## src/rtl/core_pkg.sv

```systemverilog
// Shared definitions for the pipeline control logic of the 5-stage MIPS core.
//   hz_state_t   : hazard controller FSM states (RUN / HALT)
//   REG_ZERO     : architectural zero register number (never a real dependency)
//   pipe_ctrl_t  : the four pipeline-control bits that drive the PC and the
//                  IF/ID, ID/EX pipeline registers
package core_pkg;

  typedef enum logic [0:0] {
    RUN  = 1'b0,
    HALT = 1'b1
  } hz_state_t;

  localparam int REG_ZERO = 0;

  typedef struct packed {
    logic pc_en;
    logic if_id_en;
    logic if_id_flush;
    logic id_ex_flush;
  } pipe_ctrl_t;

endpackage

```

## src/rtl/hazard_ctrl_perf_cnt.sv

```systemverilog
// perf_cnt: free-running performance counter with synchronous clear and
// increment enable. Wraps modulo 2^CNT_W.
//   clk   in  : clock
//   clr   in  : synchronous clear (takes priority over inc)
//   inc   in  : add one on this edge
//   count out : current count
module perf_cnt #(
  parameter int CNT_W = 32
) (
  input  logic             clk,
  input  logic             clr,
  input  logic             inc,
  output logic [CNT_W-1:0] count
);

  logic [CNT_W-1:0] count_q;
  logic [CNT_W-1:0] count_d;

  always_comb begin
    count_d = count_q;
    if (inc) begin
      count_d = count_q + CNT_W'(1);
    end
  end

  always_ff @(posedge clk) begin
    if (clr) begin
      count_q <= '0;
    end else begin
      count_q <= count_d;
    end
  end

  assign count = count_q;

endmodule

```

## src/rtl/hazard_ctrl.sv

```systemverilog
// hazard_ctrl: pipeline hazard controller for the 5-stage MIPS core.
// Detects load-use hazards (one bubble), flushes wrong-path instructions on a
// taken branch or a jump, freezes the pipeline on a syscall halt until the
// console resumes it, and keeps stall / flush / run-cycle counters.
//   clk, rst                       : clock, synchronous active-high reset
//   MemRead_id_ex, RegWrite_id_ex  : EX instruction is a load / writes a reg
//   regfile_write_num_id_ex        : EX destination register
//   regfile_read_num1/2_if_id      : ID rs / rt
//   use_rs_if_id, use_rt_if_id     : ID actually reads rs / rt
//   branch_taken_ex, jump_id       : control-flow redirects
//   halt_ex, resume                : syscall halt / console go pulse
//   pc_en, if_id_en                : load enables (combinational)
//   if_id_flush, id_ex_flush       : clear-to-NOP on next edge (combinational)
//   halted                         : pipeline frozen
//   stall_count, flush_count, run_count : performance counters
module hazard_ctrl
  import core_pkg::*;
#(
  parameter int CNT_W  = 32,
  parameter int REG_AW = 5
) (
  input  logic              clk,
  input  logic              rst,
  input  logic              MemRead_id_ex,
  input  logic              RegWrite_id_ex,
  input  logic [REG_AW-1:0] regfile_write_num_id_ex,
  input  logic [REG_AW-1:0] regfile_read_num1_if_id,
  input  logic [REG_AW-1:0] regfile_read_num2_if_id,
  input  logic              use_rs_if_id,
  input  logic              use_rt_if_id,
  input  logic              branch_taken_ex,
  input  logic              jump_id,
  input  logic              halt_ex,
  input  logic              resume,
  output logic              pc_en,
  output logic              if_id_en,
  output logic              if_id_flush,
  output logic              id_ex_flush,
  output logic              halted,
  output logic [CNT_W-1:0]  stall_count,
  output logic [CNT_W-1:0]  flush_count,
  output logic [CNT_W-1:0]  run_count
);

  localparam int N_CNT = 3;
  localparam int STALL_IDX = 0;
  localparam int FLUSH_IDX = 1;
  localparam int RUN_IDX = 2;

  hz_state_t  state_q;
  hz_state_t  state_d;
  pipe_ctrl_t ctrl;
  logic       lu;
  logic       stall_inc;
  logic       flush_inc;
  logic       run_inc;

  logic [N_CNT-1:0] cnt_inc;
  logic [CNT_W-1:0] cnt_val [N_CNT];

  // Load-use: the loaded value is not available for forwarding until after
  // MEM, so an ID consumer of the load's destination must wait one cycle.
  // Register zero is hardwired and never a real dependency.
  always_comb begin
    lu = MemRead_id_ex && RegWrite_id_ex &&
         (regfile_write_num_id_ex != REG_AW'(REG_ZERO)) &&
         (((regfile_read_num1_if_id == regfile_write_num_id_ex) && use_rs_if_id) ||
          ((regfile_read_num2_if_id == regfile_write_num_id_ex) && use_rt_if_id));
  end

  always_ff @(posedge clk) begin
    if (rst) begin
      state_q <= RUN;
    end else begin
      state_q <= state_d;
    end
  end

  always_comb begin
    state_d          = state_q;
    ctrl.pc_en       = 1'b1;
    ctrl.if_id_en    = 1'b1;
    ctrl.if_id_flush = 1'b0;
    ctrl.id_ex_flush = 1'b0;
    stall_inc        = 1'b0;
    flush_inc        = 1'b0;
    run_inc          = 1'b0;

    unique case (state_q)
      RUN: begin
        run_inc = 1'b1;
        if (branch_taken_ex) begin
          // A taken branch kills both younger instructions, including any
          // load-use consumer, so the hazard is moot.
          ctrl.if_id_flush = 1'b1;
          ctrl.id_ex_flush = 1'b1;
          flush_inc        = 1'b1;
        end else if (halt_ex) begin
          ctrl.pc_en    = 1'b0;
          ctrl.if_id_en = 1'b0;
          state_d       = HALT;
        end else if (lu) begin
          // Hold PC and IF/ID, inject a bubble into EX. A jump in ID is
          // held too and will be decoded (and counted) again next cycle.
          ctrl.pc_en       = 1'b0;
          ctrl.if_id_en    = 1'b0;
          ctrl.id_ex_flush = 1'b1;
          stall_inc        = 1'b1;
        end else if (jump_id) begin
          ctrl.if_id_flush = 1'b1;
          flush_inc        = 1'b1;
        end
      end
      HALT: begin
        ctrl.pc_en    = 1'b0;
        ctrl.if_id_en = 1'b0;
        if (resume) begin
          state_d = RUN;
        end
      end
      default: begin
        state_d = RUN;
      end
    endcase
  end

  assign pc_en       = ctrl.pc_en;
  assign if_id_en    = ctrl.if_id_en;
  assign if_id_flush = ctrl.if_id_flush;
  assign id_ex_flush = ctrl.id_ex_flush;
  assign halted      = (state_q == HALT);

  assign cnt_inc[STALL_IDX] = stall_inc;
  assign cnt_inc[FLUSH_IDX] = flush_inc;
  assign cnt_inc[RUN_IDX]   = run_inc;

  generate
    for (genvar gi = 0; gi < N_CNT; gi++) begin : g_cnt
      perf_cnt #(
        .CNT_W(CNT_W)
      ) u_perf_cnt (
        .clk  (clk),
        .clr  (rst),
        .inc  (cnt_inc[gi]),
        .count(cnt_val[gi])
      );
    end
  endgenerate

  assign stall_count = cnt_val[STALL_IDX];
  assign flush_count = cnt_val[FLUSH_IDX];
  assign run_count   = cnt_val[RUN_IDX];

endmodule

```

## config.mk

```make
export PLATFORM = ihp-sg13g2
export DESIGN_NAME = hazard_ctrl
export DESIGN_NICKNAME = d
export VERILOG_FILES = /design/src/rtl/core_pkg.sv /design/src/rtl/hazard_ctrl_perf_cnt.sv /design/src/rtl/hazard_ctrl.sv
export SDC_FILE = /design/constraint.sdc
export NUM_CORES = 1
export LEC_CHECK = 0
export BUFFER_PORTS_ARGS = -buffer_cell sg13g2_buf_2
export CORE_MARGIN = 18
export CORE_UTILIZATION = 45
export CTS_CLUSTER_DIAMETER = 60
export DETAILED_ROUTE_END_ITERATION = 7
export HOLD_SLACK_MARGIN = 0.15
export PLACE_DENSITY = 0.65
export SLEW_MARGIN = 20
export SYNTH_ARGS = -nofsm -noshare
export SYNTH_HDL_FRONTEND = slang
export SYNTH_HIERARCHICAL = 1
export SYNTH_SLANG_ARGS = --single-unit
```

## constraint.sdc

```tcl
create_clock -name clk -period 2.7 [get_ports clk]
set_clock_uncertainty 0.15 [all_clocks]
set_input_delay 0.54 -clock clk [delete_from_list [all_inputs] [get_ports clk]]
set_output_delay 0.54 -clock clk [all_outputs]
set_load 0.01 [all_outputs]
```

==> results.json, run 1 <==
{
  "cp-start-kind": "input pin",
  "multi_input_area_um2": 4630,
  "crit_path_end": "if_id_flush",
  "fin_setup_tns_ns": 0,
  "ant_nets": 0,
  "cp.arrival_ns": 1.60,
  "ys_warn_count": 6,
  "port-buffer-count": 125,
  "synth_area_leaders": "dfrbpq_1 48%, nor2_1 6.2%, mux2_1 6.1%",
  "hold-worst-slack_ns": 0.188,
  "clock.fmax_mhz": 437,
  "wire_per_inst_um": 22.6,
  "die_w_um": 184,
  "ys_ff_latch": 97,
  "area_growth_pct": 27.0,
  "fill_cells": 1145,
  "clk_pin_slew_ns": 0.03,
  "violations": "fanout limit",
  "grtUsageTotal": 0.0770,
  "layout_min_cycle_time_ns": 2.29,
  "placed_cell_area_um2": 11600,
  "cts_buffers": 17,
  "postCtsSetupRepairBufs": 0,
  "avgSynthCellArea_um2": 16.7,
  "rrSetupSlack_ns": 1.00,
  "drv_fanout": 1,
  "cp_max_fo": 5,
  "grt_max_degree": 17,
  "grt_pass1_wl_um": 30200,
  "htreeDepth": 4,
  "start_util": 0.464,
  "grt_overflow_total": 0,
  "first_global_vias": 4761,
  "ctsHoldBuffers": 0,
  "power_density_nw_per_um2": 274,
  "drt_iter0_drc": 220,
  "die_area_um2": 33700,
  "critPathRequiredTime_ns": 2.01,
  "antenna_cells": 0,
  "yosysSeqAreaShare": 0.484,
  "gp_congestion": 0.512,
  "ir_drop_mv": 8.98,
  "cts_buffer_depth": 2,
  "hold_viol": 0,
  "stdcell_area_um2": 12500,
  "drt_wl_total_um": 19100,
  "core_um2": 21200,
  "layout-drive-gt1-share": 0.181,
  "rsz0062_at_grt": "false",
  "cts_root_buf": "buf_8",
  "die_height_um": 184,
  "drv_cap": 0,
  "reg2regPathDepth": 5,
  "slew-limit-headroom": 0.844,
  "io_pins": 126,
  "setup_violations": 0,
  "crit_path_start": "regfile_write_num_id_ex[1]",
  "n_tap_cell": 0,
  "drv_slew": 0,
  "critPathKind": "input pin to output port",
  "synth_top_area_share": 0.484,
  "cts_tree": "done",
  "r2r-end": "g_cnt[1].u_perf_cnt/count[24]",
  "antenna_found_initial": 0,
  "leakage_nw": 606,
  "yosysTopAreaCell": "dfrbpq_1",
  "cts_resized": 0,
  "regArea_um2": 4750,
  "vias_per_cell": 5.42,
  "fin_nets": 858,
  "fin_crit_sh": 0.847,
  "drt_pre_antenna_iters": 4,
  "r2r-start": "g_cnt[1].u_perf_cnt/count[11]",
  "endpoint_kind": "output port",
  "rows": 38,
  "ys_dominant_reg_cell": "dfrbpq_1",
  "cts.sinks": 97,
  "syn_inst": 587,
  "dpl.hpwl_um": 15200,
  "status": "finished with violations",
  "yosys.cell_types.count": 30,
  "syn_area_um2": 9810,
  "hold_class": "flip-flop to flip-flop",
  "worstMarginPinSlew_ns": 0.391,
  "clock_latency_ns": 0.30,
  "via_count": 4585,
  "route.detailed.drc": 0
}
[cell usage in the layout, fill, tap and decap left out, drive strengths merged]
cell    Yosys  final
a21oi      27     27
a22oi       1      1
and2        5      5
and3       15     15
and4       18     18
buf        25    176
dfrbpq     97     97
inv        29     44
mux2       33     33
nand2      31     31
nand2b      2      2
nand3      22     22
nand3b      9      9
nand4      27     27
nor2       84     84
nor2b      26     26
nor3       27     27
nor4       15     15
o21ai      25     25
or3        13     13
or4         3      3
tiehi       4     97
xnor2      23     23
xor2       26     26
[cells in the mapped netlist (9+ instances only)]
library cell	instances
a21oi_1	26
and3_1	15
and4_1	12
buf_1	16
dfrbpq_1	97
inv_1	29
mux2_1	33
nand2_1	31
nand3_1	22
nand3b_1	9
nand4_1	27
nor2_1	84
nor2b_1	26
nor3_1	26
nor4_1	15
o21ai_1	25
or3_1	10
xnor2_1	23
xor2_1	26
[layout make-up]
cell class                      instances  area share
Clock buffer                           17      0.0602
Tie cell                               97      0.0565
Timing Repair Buffer                  159       0.111
Inverter                               29      0.0127
Clock inverter                         15     0.00655
Multi-Input combinational cell        432       0.372
Sequential cell                        97       0.381
[kinds of logic (layout without fill, tap and decap cells)]
family | after synthesis | count (layout) | synth area share
simple gates | 297 | 297 | 0.289
flops | 97 | 97 | 0.484
buf+inv | 54 | 220 | 0.0407
compound gates | 53 | 53 | 0.0497
xor+xnor | 49 | 49 | 0.0725
mux | 33 | 33 | 0.0610
other cells | 4 | 97 | 0.00296
[flip-flops by register name, indices dropped and copies added, names as in the netlist]
signal                  count
halted                      1
g_cnt.u_perf_cnt/count     96
[worst max-delay path: stages]
cell and delay (ns):
buf_2 0.08, xor2_1 0.12, nor4_1 0.19, a22oi_1 0.20, o21ai_1 0.13, a21oi_1 0.11, buf_1 0.13, buf_2 0.10
[stage by stage]
| step | utilization | std cells | power [mW] | setup WS [ns] |
|---|---|---|---|---|
| global route | 0.589 | 846 | 3.52 | 0.293 |
| CTS | 0.589 | 846 | 3.44 | 0.410 |
| floorplan | - | 680 | 2.04 | 0.354 |
| finish | 0.589 | 846 | 3.41 | 0.413 |
| global placement | 0.549 | 814 | 2.08 | 0.208 |
| detailed placement | 0.549 | 814 | 2.09 | 0.147 |
[per-layer routing]
| metal | part of all wire | wire (um) | track usage | vias to the layer above |
|---|---|---|---|---|
| Metal5 | 0 | 0 | 0 | - |
| Metal1 | - | - | - | 2529 |
| Metal4 | 0.018 | 338 | 0.00107 | 0 |
| Metal2 | 0.58 | 11000 | 0.203 | 1982 |
| Metal3 | 0.41 | 7770 | 0.114 | 74 |
[worst min-delay path by stage]
stage                                              from  cells after the start                             to  slack [ns]
after global placement    g_cnt[0].u_perf_cnt/count[17]                      2  g_cnt[0].u_perf_cnt/count[17]        0.18
after CTS                 g_cnt[1].u_perf_cnt/count[19]                      2  g_cnt[1].u_perf_cnt/count[19]        0.19
after global routing      g_cnt[0].u_perf_cnt/count[17]                      2  g_cnt[0].u_perf_cnt/count[17]        0.22
final                     g_cnt[1].u_perf_cnt/count[19]                      2  g_cnt[1].u_perf_cnt/count[19]        0.19
after detailed placement  g_cnt[1].u_perf_cnt/count[19]                      2  g_cnt[1].u_perf_cnt/count[19]        0.18
after floorplan           g_cnt[0].u_perf_cnt/count[17]                      2  g_cnt[0].u_perf_cnt/count[17]        0.18
[power by group]
part / total [mW] / internal, mW / switching, mW
Clock: 1.34 / 0.903 / 0.438
Combinational: 0.104 / 0.0386 / 0.0649
Sequential: 1.97 / 1.96 / 0.00888
(Power assumes the default switching activity.)
==> run 2: changes to the inputs <==
--- a/config.mk
+++ b/config.mk
@@ -5,13 +5,14 @@
 export SDC_FILE = /design/constraint.sdc
 export NUM_CORES = 1
 export LEC_CHECK = 0
+export ABC_AREA = 1
 export BUFFER_PORTS_ARGS = -buffer_cell sg13g2_buf_2
 export CORE_MARGIN = 18
 export CORE_UTILIZATION = 45
 export CTS_CLUSTER_DIAMETER = 60
 export DETAILED_ROUTE_END_ITERATION = 7
 export HOLD_SLACK_MARGIN = 0.15
-export PLACE_DENSITY = 0.65
+export PLACE_DENSITY = 0.67
 export SLEW_MARGIN = 20
 export SYNTH_ARGS = -nofsm -noshare
 export SYNTH_HDL_FRONTEND = slang
==> constraint.sdc (replaced) <==
create_clock -name clk -period 2.27 [get_ports clk]
set_clock_uncertainty 0.15 [all_clocks]
set_input_delay 0.454 -clock clk [delete_from_list [all_inputs] [get_ports clk]]
set_output_delay 0.454 -clock clk [all_outputs]
set_load 0.01 [all_outputs]
==> results.json, run 2 <==
{
  "status": "finished with violations",
  "violations": "fanout limit, setup timing",
  "dpl.hpwl_um": 13500,
  "hold-worst-slack_ns": 0.164,
  "layout_min_cycle_time_ns": 2.55,
  "power_density_nw_per_um2": 278,
  "drt_wl_total_um": 18400,
  "hold_depth": 2,
  "layoutNonFillerInstCount": 950,
  "cp-start-kind": "input pin",
  "crit_chain": "buf_8 > xnor2_1 > nand2_1 > nor2_2 > nand2_2 > nand2_2 > nand3_1 > nor3_2 > inv_2 > nor3_2 > nand4_1 > nor3_2 > nand4_1 > buf_2 > nor3_2 > nand4_1 > nor3_2 > nand2_2 > nor2b_2 > inv_2 > nor2b_2 > nor2_2 > nor2_2",
  "leakage_nw": 458,
  "grt_pass1_wl_um": 28800,
  "setup_violations": 26,
  "yosys.cell_types.count": 24,
  "switching_share": 0.154,
  "core_um2": 18800,
  "yosysTopAreaCell": "dfrbpq_1",
  "total_power_mw": 3.48,
  "sequentialPowerShare": 0.669,
  "drv_fanout": 1,
  "start_util": 0.460,
  "grt_max_degree": 17,
  "ys_warn_count": 6,
  "worst_path_max_delay_cell": "nand4_1",
  "rsz0062_at_grt": "true",
  "rows": 36,
  "antenna_found_initial": 0,
  "synth_compound_area_frac": 0.0166,
  "switching_power_mw": 0.536,
  "avgSynthCellArea_um2": 14.9,
  "critPathKind": "input pin to flip-flop",
  "drv_cap": 0,
  "io_pins": 126,
  "first_global_vias": 4641,
  "synth.most_common_cell": "nor2_1",
  "drv_slew": 0,
  "hold_path_startpoint": "g_cnt[1].u_perf_cnt/count[28]",
  "cts_tree": "done",
  "area_growth_pct": 44.5,
  "slew-limit-headroom": 0.913,
  "cts_buffer_depth": 2,
  "cts_buffers": 17,
  "cpPeakStageDelay_ns": 0.17,
  "syn_area_um2": 8650,
  "grtUsageTotal": 0.0803,
  "gp_congestion": 0.554,
  "layout-drive-gt1-share": 0.308,
  "clock.fmax_mhz": 392,
  "die_height_um": 175,
  "cell_internal_pwr_mw": 2.94,
  "syn_inst": 581,
  "synthMuxAreaShare": 0,
  "fin_crit_sh": 1.12,
  "die_w_um": 175,
  "vias_per_cell": 4.87,
  "clkPwrFrac": 0.285,
  "port-buffer-count": 125,
  "cp.arrival_ns": 2.62,
  "place_inst": 857,
  "drt_iter0_drc": 187,
  "hold_class": "flip-flop to flip-flop",
  "synth_comb_area_leader": "simple AND/OR/NAND/NOR gates",
  "synth_top_area_share": 0.549,
  "drt_pre_antenna_iters": 4,
  "endpoint_kind": "flip-flop",
  "via_count": 4628,
  "worstMarginPinSlew_ns": 0.218,
  "ys_dominant_reg_cell": "dfrbpq_1",
  "critPathRequiredTime_ns": 2.34,
  "cp_max_fo": 3,
  "die_area_um2": 30500,
  "rrSetupSlack_ns": 0.05,
  "route.detailed.drc": 0,
  "cts.sinks": 97,
  "yosysSeqAreaShare": 0.549,
  "reg2regPathDepth": 14,
  "largest_reg_flops": 96,
  "synth_common_cells": "104 x nor2_1, 97 x dfrbpq_1, 90 x inv_1, 90 x nor3_1, 78 x nand2_1",
  "final_common_cell": "buf_2",
  "fin_nets": 962,
  "ant_nets": 0,
  "clk_pin_slew_ns": 0.04,
  "htreeDepth": 4,
  "layout_setup_ws_ns": -0.279,
  "cts_root_buf": "buf_4",
  "crit_path_frequent_cell": "nor3_2",
  "n_tap_cell": 0,
  "synth-xor-area-share": 0.00503,
  "r2r-start": "g_cnt[2].u_perf_cnt/count[1]",
  "min_to": "g_cnt[1].u_perf_cnt/count[28]",
  "ir_drop_mv": 4.46,
  "synth_simple_gate_area_frac": 0.355,
  "pwr-share-comb": 0.046,
  "r2r-end": "g_cnt[2].u_perf_cnt/count[29]",
  "grt_overflow_total": 0,
  "most-common-layout-cells": "136 x buf_2, 101 x buf_1, 97 x tiehi, 94 x dfrbpq_1, 89 x inv_1",
  "synth_area_leaders": "dfrbpq_1 55%, nor3_1 9.4%, nor2_1 8.7%",
  "hold_viol": 0,
  "clock_latency_ns": 0.34,
  "antenna_cells": 0,
  "ys_ff_latch": 97,
  "wire_per_inst_um": 19.4
}
run 2: cell count changes in the layout (fill, tap and decap cells not counted), sizes merged, moves of 21 or more:
cell,before,now
buf,176,269
nor3,27,103
inv,44,111
nand2,31,85
mux2,33,0
xor2,26,1
o21ai,25,2
nor2,84,106
xnor2,23,2
run 2: worst max path at each step:
stage | cells past startpoint | slack (ns) | start | end
6_report | 23 | -0.28 | regfile_read_num2_if_id[0] | g_cnt[0].u_perf_cnt/count[30]
5_1_grt | 22 | -0.47 | regfile_read_num2_if_id[0] | g_cnt[0].u_perf_cnt/count[31]
3_3_place_gp | 23 | -0.56 | regfile_write_num_id_ex[4] | g_cnt[0].u_perf_cnt/count[30]
4_1_cts | 25 | -0.19 | regfile_write_num_id_ex[2] | g_cnt[0].u_perf_cnt/count[24]
3_5_place_dp | 23 | -0.60 | regfile_write_num_id_ex[4] | g_cnt[0].u_perf_cnt/count[30]
2_1_floorplan | 24 | -0.46 | regfile_read_num2_if_id[3] | g_cnt[1].u_perf_cnt/count[30]
run 2: worst max-delay path, delay by kind of cell:
kind / cells / cell delay (ns)
xor+xnor: 1 / 0.09
simple gates: 18 / 1.80
buf+inv: 4 / 0.27
run 2: power by group through the flow:
stage	sequential (mW)	combinational [mW]	clock, mW
floorplan	2.35	0.0638	0
global placement	2.35	0.114	0
detailed placement	2.35	0.116	0
CTS	2.32	0.140	1.02
global route	2.32	0.176	1.09
finish	2.33	0.159	0.993
run 2: stage by stage:
step            util  setup WS, ns  setup TNS (ns)  instance area [um2]
2_1_floorplan      -        -0.464           -8.54                 9380
3_3_place_gp   0.581        -0.563          -11.78                10900
3_5_place_dp   0.581        -0.600          -13.40                10900
4_1_cts        0.634        -0.190           -2.40                11900
5_1_grt        0.665        -0.468          -10.79                12500
6_report       0.665        -0.279           -5.48                12500
run 2: area by class of cell:
cell class              instances  area, um2
clock buffers                  17        392
clock inverters                15       81.6
fillers                       990       6310
inverters                      96        591
multi-input cells             374       3590
flip-flops and latches         97       4760
tie cells                      97        704
repair buffers                254       2390
run 2: repair_timing:
item | CTS | global route
setup endpoints to repair | 21 | 46
pin swaps | 16 | 43
endpoints found under the hold margin | 0 | 3
setup buffers | 56 | 60
gates resized for setup | 26 | 101
cloned | 0 | 0
hold buffers | 0 | 2
run 2: kinds of logic (layout without fill, tap and decap cells):
family | count (synthesis) | in the layout
XOR/XNOR | 3 | 3
flip-flops | 97 | 97
other | 4 | 97
buffers and inverters | 106 | 382
AND/OR/NAND/NOR | 357 | 357
AO/OA/AOI/OAI | 14 | 14
run 2: metal layers:
metal   up-vias  GRT usage  wire (um)
Metal3       58      0.122       7660
Metal2     2010      0.209      10600
Metal4        2          0        197
Metal5        -          0          3
Metal1     2558          -          -
==> run 3: changes to the inputs <==
--- a/config.mk
+++ b/config.mk
@@ -5,14 +5,13 @@
 export SDC_FILE = /design/constraint.sdc
 export NUM_CORES = 1
 export LEC_CHECK = 0
-export ABC_AREA = 1
 export BUFFER_PORTS_ARGS = -buffer_cell sg13g2_buf_2
 export CORE_MARGIN = 18
 export CORE_UTILIZATION = 45
 export CTS_CLUSTER_DIAMETER = 60
 export DETAILED_ROUTE_END_ITERATION = 7
 export HOLD_SLACK_MARGIN = 0.15
-export PLACE_DENSITY = 0.67
+export PLACE_DENSITY = 0.65
 export SLEW_MARGIN = 20
 export SYNTH_ARGS = -nofsm -noshare
 export SYNTH_HDL_FRONTEND = slang
==> results.json, run 3 (synthesis results as in run 1) <==
{
  "die_w_um": 184,
  "io_pins": 126,
  "cp.arrival_ns": 1.53,
  "ir_drop_mv": 6.96,
  "final_common_cell": "buf_2",
  "fin_setup_tns_ns": 0,
  "core_um2": 21200,
  "placed_cell_area_um2": 11800,
  "dp_slack_ns": -0.0756,
  "cts.sinks": 97,
  "postCtsSetupRepairBufs": 0,
  "regArea_um2": 4750,
  "multi_input_area_um2": 4630,
  "pwr-share-comb": 0.031,
  "die_area_um2": 33700,
  "final_util": 0.598,
  "area_growth_pct": 28.9,
  "hold_path_startpoint": "g_cnt[1].u_perf_cnt/count[19]",
  "port-buffer-count": 125,
  "sequentialPowerShare": 0.575,
  "hold_class": "flip-flop to flip-flop",
  "antenna_cells": 0,
  "clkPwrFrac": 0.395,
  "grt_pass1_wl_um": 30900,
  "start_util": 0.464,
  "r2r-end": "g_cnt[1].u_perf_cnt/count[21]",
  "gp_congestion": 0.519,
  "most-common-layout-cells": "130 x buf_2, 97 x dfrbpq_1, 97 x tiehi, 84 x nor2_1, 47 x buf_1",
  "rrSetupSlack_ns": 0.58,
  "status": "finished with violations",
  "first_global_vias": 4836,
  "grt_overflow_total": 0,
  "layout-drive-gt1-share": 0.186,
  "wire_per_inst_um": 22.6,
  "fin_crit_sh": 0.939,
  "grtUsageTotal": 0.0790,
  "min_to": "g_cnt[1].u_perf_cnt/count[19]",
  "htreeDepth": 4,
  "cts_tree": "done",
  "vias_per_cell": 5.43,
  "die_height_um": 184,
  "violations": "fanout limit",
  "crit_chain": "buf_2 > xor2_1 > nor4_1 > a22oi_1 > buf_1 > o21ai_1 > a21oi_1 > buf_1 > buf_2",
  "route.detailed.drc": 0,
  "drv_cap": 0,
  "cp_max_fo": 5,
  "cts_buffer_depth": 2,
  "cell_internal_pwr_mw": 3.45,
  "drt_wl_total_um": 19600,
  "cts_resized": 0,
  "layout_setup_ws_ns": 0.138,
  "cts_buffers": 17,
  "critPathRequiredTime_ns": 1.67,
  "antenna_found_initial": 0,
  "n_tap_cell": 0,
  "drv_fanout": 1,
  "drt_iter0_drc": 284,
  "grt_max_degree": 17,
  "dpl.hpwl_um": 15600,
  "via_count": 4709,
  "ctsHoldBuffers": 0,
  "ant_nets": 0,
  "switching_share": 0.153,
  "switching_power_mw": 0.622,
  "clock.fmax_mhz": 469,
  "cp-start-kind": "input pin",
  "worst_path_max_delay_cell": "nor4_1",
  "slew-limit-headroom": 0.829,
  "rows": 38,
  "fill_cells": 1171,
  "drv_slew": 0,
  "cpPeakStageDelay_ns": 0.18,
  "power_density_nw_per_um2": 322,
  "drt_pre_antenna_iters": 4,
  "stdcell_area_um2": 12700,
  "leakage_nw": 590,
  "layout_min_cycle_time_ns": 2.13,
  "rsz0062_at_grt": "false",
  "largest_reg_flops": 96,
  "hold_depth": 2,
  "fin_nets": 879,
  "setup_violations": 0,
  "worstMarginPinSlew_ns": 0.429,
  "hold_viol": 0,
  "r2r-start": "g_cnt[1].u_perf_cnt/count[11]",
  "cts_root_buf": "buf_8",
  "clk_pin_slew_ns": 0.03,
  "critPathKind": "input pin to output port",
  "hold-worst-slack_ns": 0.196,
  "endpoint_kind": "output port",
  "clock_latency_ns": 0.30,
  "reg2regPathDepth": 5
}
[run 3: changes by cell type in the layout (fill, tap and decap cells not counted), sizes merged, moves of 21 or more]
cell,change
nor3,-76
buf,-72
inv,-67
nand2,-54
mux2,+33
xor2,+25
o21ai,+23
nor2,-22
xnor2,+21
[run 3: power groups by stage]
stage | Clock (mW) | Sequential (mW) | Combinational [mW]
global placement | 0 | 2.36 | 0.120
global route | 1.72 | 2.34 | 0.141
floorplan | 0 | 2.36 | 0.0692
CTS | 1.65 | 2.34 | 0.124
detailed placement | 0 | 2.36 | 0.123
finish | 1.61 | 2.34 | 0.125
[run 3: worst max-delay path by stage]
stage	start	end	slack, ns	cells past startpoint
after floorplan	regfile_read_num1_if_id[2]	g_cnt[0].u_perf_cnt/count[31]	0.01	10
after global placement	regfile_write_num_id_ex[1]	g_cnt[0].u_perf_cnt/count[18]	-0.03	11
after detailed placement	regfile_write_num_id_ex[2]	g_cnt[0].u_perf_cnt/count[15]	-0.08	11
after CTS	regfile_write_num_id_ex[2]	if_id_flush	0.13	9
after global routing	regfile_write_num_id_ex[2]	if_id_flush	0.04	9
final	regfile_write_num_id_ex[2]	if_id_flush	0.14	9
[run 3: layout make-up]
class,count,share of cell area
clock buffers,17,0.0592
clock inverters,15,0.00645
inverters,29,0.0125
multi-input cells,432,0.366
flip-flops and latches,97,0.376
tie cells,97,0.0557
repair buffers,180,0.124
[run 3: critical path: cells and delay by family]
| kind | cells | cell delay [ns] |
|---|---|---|
| xor+xnor | 1 | 0.10 |
| compound gates | 3 | 0.37 |
| buf+inv | 4 | 0.43 |
| simple gates | 1 | 0.18 |
[run 3: metrics by stage]
stage / cells / power, mW
floorplan: 680 / 2.43
global placement: 835 / 2.48
detailed placement: 835 / 2.49
CTS: 867 / 4.11
global route: 867 / 4.20
finish: 867 / 4.07
[run 3: layer usage]
metal,wire (um),GRT usage,share of wire,vias up
Metal3,8130,0.118,0.42,63
Metal2,11100,0.207,0.56,2077
Metal5,6,0,0.00031,-
Metal4,391,0.000533,0.020,2
Metal1,-,-,-,2567
